## config.mk

```make
export PLATFORM = ihp-sg13g2
export DESIGN_NAME = video_timing
export DESIGN_NICKNAME = d
export VERILOG_FILES = /design/src/rtl/video_timing_pkg.sv /design/src/rtl/timing_axis_counter.sv /design/src/rtl/video_timing.sv
export SDC_FILE = /design/constraint.sdc
export NUM_CORES = 1
export LEC_CHECK = 0
export ABC_CLOCK_PERIOD_IN_PS = 3200
export BUFFER_PORTS_ARGS = -buffer_cell sg13g2_buf_2
export CAP_MARGIN = 20
export CORE_ASPECT_RATIO = 1.2
export CORE_MARGIN = 22
export CORE_UTILIZATION = 58
export DETAILED_ROUTE_END_ITERATION = 8
export PLACE_DENSITY = 0.87
export SETUP_SLACK_MARGIN = 0.3
export SLEW_MARGIN = 15
export SYNTH_ARGS = -nofsm -noshare
export SYNTH_HDL_FRONTEND = slang
export SYNTH_SLANG_ARGS = --single-unit
```

## constraint.sdc

```tcl
create_clock -name clk -period 3.2 [get_ports clk]
set_input_delay 0.16 -clock clk [delete_from_list [all_inputs] [get_ports clk]]
set_output_delay 0.16 -clock clk [all_outputs]
set_load 0.01 [all_outputs]
```

## src/rtl/video_timing_pkg.sv

```systemverilog
// Shared constants for the video timing block: 720p60 defaults, dd1 bus
// field offsets and the pixel-aligner state encoding.
package video_timing_pkg;

    localparam int DEF_H_ACTIVE = 1280;
    localparam int DEF_H_FP     = 110;
    localparam int DEF_H_SYNC   = 40;
    localparam int DEF_H_BP     = 220;
    localparam int DEF_V_ACTIVE = 720;
    localparam int DEF_V_FP     = 5;
    localparam int DEF_V_SYNC   = 5;
    localparam int DEF_V_BP     = 20;
    localparam bit DEF_HS_POL   = 1'b1;
    localparam bit DEF_VS_POL   = 1'b1;

    // dd1 = {R[7:0], G[7:0], B[7:0], DE, HSYNC, VSYNC}
    localparam int DD1_W  = 27;
    localparam int DD1_VS = 0;
    localparam int DD1_HS = 1;
    localparam int DD1_DE = 2;
    localparam int DD1_B  = 3;
    localparam int DD1_G  = 11;
    localparam int DD1_R  = 19;

    typedef enum logic {
        SEARCH = 1'b0,
        LOCKED = 1'b1
    } sync_state_t;

endpackage

```

## src/rtl/timing_axis_counter.sv

```systemverilog
// One raster axis: wrapping counter with active-region and sync-pulse decode.
module timing_axis_counter #(
    parameter int ACTIVE = 8,
    parameter int FP     = 2,
    parameter int SYNC   = 2,
    parameter int BP     = 4,
    parameter bit POL    = 1'b1,
    parameter int W      = $clog2(ACTIVE + FP + SYNC + BP)
) (
    input  logic         clk,
    input  logic         resetn,
    input  logic         clr,
    input  logic         inc,
    output logic [W-1:0] cnt,
    output logic         wrap,
    output logic         active,
    output logic         sync
);
    localparam int TOTAL    = ACTIVE + FP + SYNC + BP;
    localparam int SYNC_BEG = ACTIVE + FP;
    localparam int SYNC_END = SYNC_BEG + SYNC;

    int c;
    assign c      = int'(cnt);
    assign wrap   = inc && (c == TOTAL - 1);
    assign active = c < ACTIVE;
    assign sync   = (c >= SYNC_BEG && c < SYNC_END) ? POL : ~POL;

    always_ff @(posedge clk or negedge resetn) begin
        if (!resetn)  cnt <= '0;
        else if (clr) cnt <= '0;
        else if (inc) cnt <= wrap ? '0 : cnt + 1'b1;
    end

endmodule

```

## src/rtl/video_timing.sv

```systemverilog
// Video timing generator: raster counters, sync decode and a pixel-stream
// aligner that locks the upstream frame (pix_sof) to raster position (0,0).
module video_timing
    import video_timing_pkg::*;
#(
    parameter int H_ACTIVE = DEF_H_ACTIVE,
    parameter int H_FP     = DEF_H_FP,
    parameter int H_SYNC   = DEF_H_SYNC,
    parameter int H_BP     = DEF_H_BP,
    parameter int V_ACTIVE = DEF_V_ACTIVE,
    parameter int V_FP     = DEF_V_FP,
    parameter int V_SYNC   = DEF_V_SYNC,
    parameter int V_BP     = DEF_V_BP,
    parameter bit HS_POL   = DEF_HS_POL,
    parameter bit VS_POL   = DEF_VS_POL
) (
    input  logic             clk,
    input  logic             resetn,
    input  logic             en,
    input  logic             pix_valid,
    input  logic [23:0]      pix_rgb,
    input  logic             pix_sof,
    output logic             pix_ready,
    output logic [DD1_W-1:0] dd1,
    output logic             frame_start,
    output logic             underflow,
    output logic             sync_err
);
    localparam int HW = $clog2(H_ACTIVE + H_FP + H_SYNC + H_BP);
    localparam int VW = $clog2(V_ACTIVE + V_FP + V_SYNC + V_BP);
    localparam logic [DD1_W-1:0] DD1_RST = {24'h0, 1'b0, ~HS_POL, ~VS_POL};

    logic [HW-1:0] h_cnt;
    logic [VW-1:0] v_cnt;
    logic          h_wrap, v_wrap, h_act, v_act, hs, vs;

    timing_axis_counter #(
        .ACTIVE(H_ACTIVE), .FP(H_FP), .SYNC(H_SYNC), .BP(H_BP), .POL(HS_POL), .W(HW)
    ) u_h (
        .clk(clk), .resetn(resetn), .clr(~en), .inc(en),
        .cnt(h_cnt), .wrap(h_wrap), .active(h_act), .sync(hs)
    );

    timing_axis_counter #(
        .ACTIVE(V_ACTIVE), .FP(V_FP), .SYNC(V_SYNC), .BP(V_BP), .POL(VS_POL), .W(VW)
    ) u_v (
        .clk(clk), .resetn(resetn), .clr(~en), .inc(h_wrap),
        .cnt(v_cnt), .wrap(v_wrap), .active(v_act), .sync(vs)
    );

    sync_state_t state, nxt_state;
    logic        blank, nxt_blank;  // misplaced sof seen: dark until frame end
    logic        de, first, take, show, set_uf, set_se;
    logic [DD1_W-1:0] dd1_d;

    assign de    = en && h_act && v_act;
    assign first = de && (h_cnt == '0) && (v_cnt == '0);

    always_comb begin
        take      = 1'b0;
        show      = 1'b0;
        set_uf    = 1'b0;
        set_se    = 1'b0;
        nxt_state = state;
        nxt_blank = v_wrap ? 1'b0 : blank;
        case (state)
            SEARCH: begin
                // Locking pixel is frame position (0,0), so it is displayed.
                if (first) begin
                    if (pix_valid && pix_sof) begin
                        take      = 1'b1;
                        show      = 1'b1;
                        nxt_state = LOCKED;
                    end
                end else begin
                    take = pix_valid && !pix_sof;
                end
            end
            LOCKED: begin
                if (first) begin
                    nxt_blank = 1'b0;
                    if (!pix_valid) set_uf = 1'b1;
                    else if (pix_sof) begin
                        take = 1'b1;
                        show = 1'b1;
                    end else begin
                        set_se    = 1'b1;
                        nxt_state = SEARCH;
                    end
                end else if (de && !blank) begin
                    if (!pix_valid) set_uf = 1'b1;
                    else if (pix_sof) begin
                        set_se    = 1'b1;
                        nxt_blank = 1'b1;
                    end else begin
                        take = 1'b1;
                        show = 1'b1;
                    end
                end
            end
            default: nxt_state = SEARCH;
        endcase
        if (!en) begin
            take      = 1'b0;
            show      = 1'b0;
            nxt_state = SEARCH;
            nxt_blank = 1'b0;
        end
    end

    assign pix_ready = resetn && take;

    always_comb begin
        dd1_d                = '0;
        dd1_d[DD1_R +: 8]    = show ? pix_rgb[23:16] : 8'h0;
        dd1_d[DD1_G +: 8]    = show ? pix_rgb[15:8]  : 8'h0;
        dd1_d[DD1_B +: 8]    = show ? pix_rgb[7:0]   : 8'h0;
        dd1_d[DD1_DE]        = de;
        dd1_d[DD1_HS]        = en ? hs : ~HS_POL;
        dd1_d[DD1_VS]        = en ? vs : ~VS_POL;
    end

    always_ff @(posedge clk or negedge resetn) begin
        if (!resetn) begin
            state       <= SEARCH;
            blank       <= 1'b0;
            dd1         <= DD1_RST;
            frame_start <= 1'b0;
            underflow   <= 1'b0;
            sync_err    <= 1'b0;
        end else begin
            state       <= nxt_state;
            blank       <= nxt_blank;
            dd1         <= dd1_d;
            frame_start <= first;
            underflow   <= underflow | set_uf;
            sync_err    <= sync_err | set_se;
        end
    end

endmodule
```

==> results.py, run 1 <==
metrics = {
    "outcome": {
        "status": "complete, no violations",
    },
    "synth": {
        "post-synth-top-count-cell": "dfrbpq_1",
        "ys_seq_area_share_pct": 59.2,
        "muxShareOfSynthArea_pct": 0,
        "yosys.area_share.simple_pct": 26.1,
        "synthXorXnorAreaFrac_pct": 4.30,
        "yosys_most_used_dff": "dfrbpq_1",
        "synthCells": 238,
        "synth.distinct_cells": 29,
        "yosysTopAreaCell": "dfrbpq_1",
        "netlist_top_cells_area": "dfrbpq_1 59%, and2_1 5.6%, nor2_1 4.1%",
        "synth_compound_area_share_pct": 6.16,
        "netlist.area_leader.share_pct": 59.2,
        "synth_nets": 267,
        "ys_seq_elements": 53,
        "syn_area_per_cell_sq_um": 18.4,
        "synth_comb_area_leader": "simple AND/OR/NAND/NOR gates",
        "syn_area_sq_um": 4390,
        "synth_warnings": 1,
        "synthTopCellsByCount": "53 x dfrbpq_1, 27 x and2_1, 25 x nor2_1",
    },
    "worst_setup_path": {
        "crit_required_ns": 3.04,
        "path_max_fanout": 8,
        "start_kind": "flip-flop",
        "critical_path_class": "reg2out",
        "arrival_ns": 1.44,
        "cp-end-kind": "primary output",
        "rr_worst_depth": 7,
    },
    "drt": {
        "first_pass_iters": 4,
        "vias": 1878,
        "drt-initial-drc-count": 163,
        "wl_um": 8120,
        "drc": 0,
        "ant_nets": 0,
        "routed_via_density": 5.94,
        "wire_per_inst_um": 25.7,
    },
    "clocking": {
        "holdBufCountCts": 0,
        "cts_tree": "done",
        "htreeDepth": 3,
        "cts_sinks": 53,
        "clkTransAtPathRegs_ns": 0.05,
        "root_buffer": "buf_4",
        "clk_latency_ns": 0.23,
        "cts_buffers": 9,
        "clock_path_buffers": 2,
        "cts_resized": 0,
        "cts_setup_buffers": 0,
    },
    "grt": {
        "grt_pass1_vias": 1859,
        "grt_pass1_wl_um": 12600,
        "overflow": 0,
        "antenna_found_initial": 0,
        "grtUsageTotal_pct": 6.77,
        "grt_max_degree": 9,
    },
    "sta": {
        "rsz0062_at_grt": "false",
        "max-slew-margin-rel_pct": 82.3,
        "slew_viol_final": 0,
        "period_share_pct": 49.9,
        "drv_fanout": 0,
        "max_freq_ghz": 0.626,
        "totalNegativeSetupSlack_ns": 0,
        "skew_ns": 0.00460,
        "tightestPinTransition_ns": 0.444,
        "setup_ws_ns": 1.60,
        "finalHoldViolCount": 0,
        "period_needed_ns": 1.60,
        "setup_viol": 0,
    },
    "finish": {
        "drive_gt1_share_pct": 22.5,
        "synthToLayoutAreaGrowth_pct": 15.3,
        "antennaDiodeCount": 0,
        "final_nets": 344,
        "nFillCells": 350,
        "fin_util_pct": 67.6,
    },
    "power": {
        "intPower_w": 0.00106,
        "irDropWorstVdd_uv": 1000,
        "p_leak_nw": 179,
        "total_power_w": 0.00124,
        "power.density_nw_per_um2": 245,
        "power_frac_comb_pct": 5.5,
        "p_sw_share_pct": 14.6,
        "pwr-share-seq_pct": 74.9,
        "p_clk_share_pct": 19.6,
        "p_sw_w": 0.000181,
    },
    "floorplanning": {
        "die_w_um": 123,
        "coreArea_sq_um": 7480,
        "die_area_sq_um": 17200,
        "num_rows": 25,
        "tapCellCount": 0,
        "die_y_um": 139,
        "start_util_pct": 58.6,
        "io_pins": 60,
    },
    "hold_path": {
        "hold_depth": 2,
        "min_path_type": "in2reg",
    },
    "run": {
        "cap_violations": 0,
    },
    "placed_design": {
        "gp_congestion": 0.546,
        "io_buffers": 59,
        "place_hpwl_um": 6160,
        "pre_cts_slack_ns": 1.67,
    },
}
-- sequential cells by signal (all words and copies together), names as in the netlist --
| signal | flops |
|---|---|
| underflow | 1 |
| u_v.cnt | 10 |
| sync_err | 1 |
| dd1 | 27 |
| blank | 1 |
| frame_start | 1 |
| u_h.cnt | 11 |
| state | 1 |
-- path summary, 6_finish.rpt --
check / from / endpoint / slack (ns)
setup / recovery: u_v.cnt[0] / pix_ready / 1.60
hold / removal: pix_rgb[21] / dd1[24] / 0.07
setup reg to reg: u_h.cnt[8] / dd1[4] / 1.66
hold reg to reg: underflow / underflow / 0.29
max in group asynchronous: resetn / dd1[16] / 2.19
min in group asynchronous: resetn / state / 0.30
-- power by group through the flow --
stage | clock (W) | sequential [W] | combinational, W
5_1_grt | 0.000273 | 0.000928 | 0.0000749
3_5_place_dp | 0 | 0.000940 | 0.0000684
6_report | 0.000242 | 0.000927 | 0.0000682
4_1_cts | 0.000250 | 0.000927 | 0.0000693
3_3_place_gp | 0 | 0.000940 | 0.0000656
2_1_floorplan | 0 | 0.000943 | 0.0000237
-- cell usage in the layout, fill, tap and decap left out, types with 7 or more instances in the layout --
master,synthesis,final
buf_2,0,59
dfrbpq_1,53,53
and2_1,27,27
nor2_1,25,25
nand2_1,18,18
buf_1,4,16
o21ai_1,15,15
inv_1,11,14
nand3_1,10,10
a21oi_1,9,9
buf_4,2,9
nor3_1,8,8
xnor2_1,8,8
nand4_1,7,7
-- critical path, stage by stage (launching register included) --
cell      delay (ns)
dfrbpq_1        0.26
nor4_2          0.17
nand4_1         0.20
or2_2           0.19
inv_1           0.10
nand2_1         0.08
a21oi_1         0.09
buf_2           0.11
-- final cells by class --
type,instances,area (sq um),area share (%)
flip-flops and latches,53,2600,51.3
multi-input cells,165,1600,31.7
repair buffers,75,651,12.9
clock buffers,9,131,2.58
inverters,11,59.9,1.18
clock inverters,3,16.3,0.323
-- layer usage --
layer   global-route usage (%)  wire, um  vias up  part of all wire, %
Metal5                       0         0        -                    0
Metal2                    18.6      4580      841                   56
Metal3                    9.68      3370       34                   41
Metal1                       -         -     1003                    -
Metal4                       0       170        0                  2.1
-- per-stage QoR --
stage | cell area (sq um) | hold slack, ns | instances
floorplan | 4390 | 0.247 | 238
global placement | 4910 | 0.274 | 304
detailed placement | 4910 | 0.276 | 304
CTS | 5060 | 0.0570 | 316
global route | 5060 | 0.0386 | 316
finish | 5060 | 0.0683 | 316
-- cell families (layout without fill, tap and decap cells) --
group / Yosys count / in the layout
AND/OR/NAND/NOR: 124 / 124
flip-flops: 53 / 53
AO/OA/AOI/OAI: 28 / 28
buffers and inverters: 20 / 98
XOR/XNOR: 13 / 13
No activity file was read; power rests on OpenSTA's default activity.
==> run 2: changes to the inputs <==
ABC_AREA = 1   (was default)
ABC_CLOCK_PERIOD_IN_PS = 1600   (was 3200)
CORE_UTILIZATION = 55   (was 58)
PLACE_DENSITY = 0.82   (was 0.87)
clock period = 1.6 ns   (was 3.2 ns; I/O delays follow)
==> run 2 against run 1 <==
  * Wire length up 25%
  * Sequential power is 100% higher
  * Critical path depth rose by 2
  * Global-route usage rose by 0.61 points
  * Synthesized cell count grew 24%
  * Final cell count rose by 31%
  * Via count grew 25%
  * Cell area is 18% higher
  * Largest power group unchanged
==> results.py, run 2 <==
metrics = {
    "finish": {
        "top_register": "dd1",
        "reg_top3": "dd1 x27, u_h.cnt x11, u_v.cnt x10",
        "layoutNonFillerInstCount": 415,
        "largest_register_ffs": 27,
        "final_common_cell": "buf_2",
        "fin_util_pct": 72.0,
        "nFillCells": 361,
        "synthToLayoutAreaGrowth_pct": 26.3,
        "drive_gt1_share_pct": 32.8,
        "final_cell_mix": "62 x buf_2, 53 x inv_1, 42 x dfrbpq_1",
        "final_nets": 443,
        "antennaDiodeCount": 0,
    },
    "floorplanning": {
        "tapCellCount": 0,
        "num_rows": 26,
        "die_area_sq_um": 18700,
        "die_w_um": 129,
        "coreArea_sq_um": 8300,
        "die_y_um": 146,
        "io_pins": 60,
        "start_util_pct": 57.0,
    },
    "drt": {
        "wl_um": 10200,
        "wire_per_inst_um": 24.5,
        "routed_via_density": 5.67,
        "vias": 2351,
        "drt-initial-drc-count": 129,
        "first_pass_iters": 4,
        "drc": 0,
        "ant_nets": 0,
    },
    "placed_design": {
        "io_buffers": 59,
        "pre_cts_slack_ns": 0.316,
        "dpl.cell_count": 365,
        "gp_congestion": 0.526,
        "place_hpwl_um": 6930,
    },
    "sta": {
        "slew_viol_final": 0,
        "max-slew-margin-rel_pct": 90.8,
        "tightestPinTransition_ns": 0.231,
        "drv_fanout": 0,
        "period_needed_ns": 1.26,
        "max_freq_ghz": 0.791,
        "setup_ws_ns": 0.336,
        "setup_viol": 0,
        "totalNegativeSetupSlack_ns": 0,
        "finalHoldViolCount": 0,
        "rsz0062_at_grt": "false",
        "skew_ns": 0.00550,
        "period_share_pct": 79.0,
    },
    "worst_setup_path": {
        "start_kind": "flip-flop",
        "arrival_ns": 1.18,
        "rr_worst_depth": 11,
        "path_max_fanout": 6,
        "crit_required_ns": 1.52,
        "cp-end-kind": "primary output",
        "critical_path_class": "reg2out",
    },
    "synth": {
        "synthTopCellsByCount": "53 x dfrbpq_1, 53 x inv_1, 39 x nor2_1",
        "syn_area_sq_um": 4740,
        "netlist.area_leader.share_pct": 54.8,
        "netlist_top_cells_area": "dfrbpq_1 55%, a21oi_2 6.1%, inv_1 6.1%",
        "synth_comb_area_leader": "simple AND/OR/NAND/NOR gates",
        "synth_compound_area_share_pct": 9.88,
        "syn_area_per_cell_sq_um": 16.1,
        "synthXorXnorAreaFrac_pct": 0.307,
        "yosysTopAreaCell": "dfrbpq_1",
        "synth.distinct_cells": 25,
        "ys_seq_elements": 53,
        "synth_nets": 324,
        "synth_warnings": 1,
        "yosys.area_share.simple_pct": 26.1,
        "synthCells": 295,
        "yosys_most_used_dff": "dfrbpq_1",
        "muxShareOfSynthArea_pct": 0,
        "ys_seq_area_share_pct": 54.8,
    },
    "power": {
        "power.density_nw_per_um2": 430,
        "total_power_w": 0.00257,
        "irDropWorstVdd_uv": 3900,
        "p_leak_nw": 188,
    },
    "run": {
        "cap_violations": 0,
    },
    "grt": {
        "antenna_found_initial": 0,
        "grt_pass1_wl_um": 15000,
        "grt_pass1_vias": 2176,
        "grtUsageTotal_pct": 7.38,
        "overflow": 0,
        "grt_max_degree": 9,
    },
    "hold_path": {
        "min_path_type": "in2reg",
        "hold_depth": 3,
    },
    "clocking": {
        "htreeDepth": 3,
        "root_buffer": "buf_4",
        "clock_path_buffers": 2,
        "cts_sinks": 53,
        "cts_tree": "done",
        "clk_latency_ns": 0.23,
        "cts_buffers": 9,
        "clkTransAtPathRegs_ns": 0.05,
    },
    "outcome": {
        "status": "complete, no violations",
    },
}
==> run 2: path summary, 6_finish.rpt <==
kind	start	end	slack, ns
max	u_v.cnt[9]	pix_ready	0.34
max in group asynchronous	resetn	dd1[23]	0.97
min	pix_rgb[18]	dd1[21]	0.04
max reg2reg	u_v.cnt[9]	sync_err	0.34
min reg2reg	u_h.cnt[0]	u_h.cnt[0]	0.29
min in group asynchronous	resetn	u_v.cnt[7]	0.09
==> run 2: cells by family after synthesis <==
family | after synthesis
buf+inv | 60
xor+xnor | 1
flops | 53
simple gates | 142
compound gates | 39
==> run 2: worst max-delay path: stages, from the launching register on <==
cell      delay, ns
dfrbpq_1       0.23
nor2_1         0.10
nand3_1        0.11
nor2_1         0.08
nand2_1        0.07
nor2_2         0.10
nor2_2         0.06
nand2_1        0.04
a21oi_1        0.07
buf_2          0.10
==> run 2: where the power goes <==
group,switching [W],total [W],internal [W]
sequential,0.0000164,0.00186,0.00185
clock,0.000273,0.000487,0.000213
combinational,0.000110,0.000219,0.000109
total,0.000400,0.00257,0.00217
==> run 2: layer usage <==
layer   part of all wire, %  wire length [um]  GRT usage [%]
Metal2                   58              5860           20.8
Metal4                  4.8               489              0
Metal3                   37              3780           9.90
Metal5                 0.42                43              0
==> run 2: through the flow <==
stage,hold slack (ns),cell area [sq um]
finish,0.0406,5980
global route,0.0157,5980
CTS,0.0159,5820
detailed placement,0.224,5270
global placement,0.224,5270
floorplan,0.159,4740
==> run 2: final cells by class <==
type,instances,area [sq um],share of cell area (%)
timing repair buffer,114,1160,19.4
clock inverter,3,16.3,0.273
inverter,54,301,5.04
sequential,53,2620,43.7
clock buffer,9,131,2.18
multi-input combinational,182,1750,29.3
==> run 2: repair_timing <==
item | in CTS | in global routing
gates resized for setup | 0 | 25
hold buffers | 23 | 0
setup endpoints to repair | 1 | 32
setup buffers | 3 | 12
pin swaps | 0 | 5
hold endpoints to repair | 23 | 0
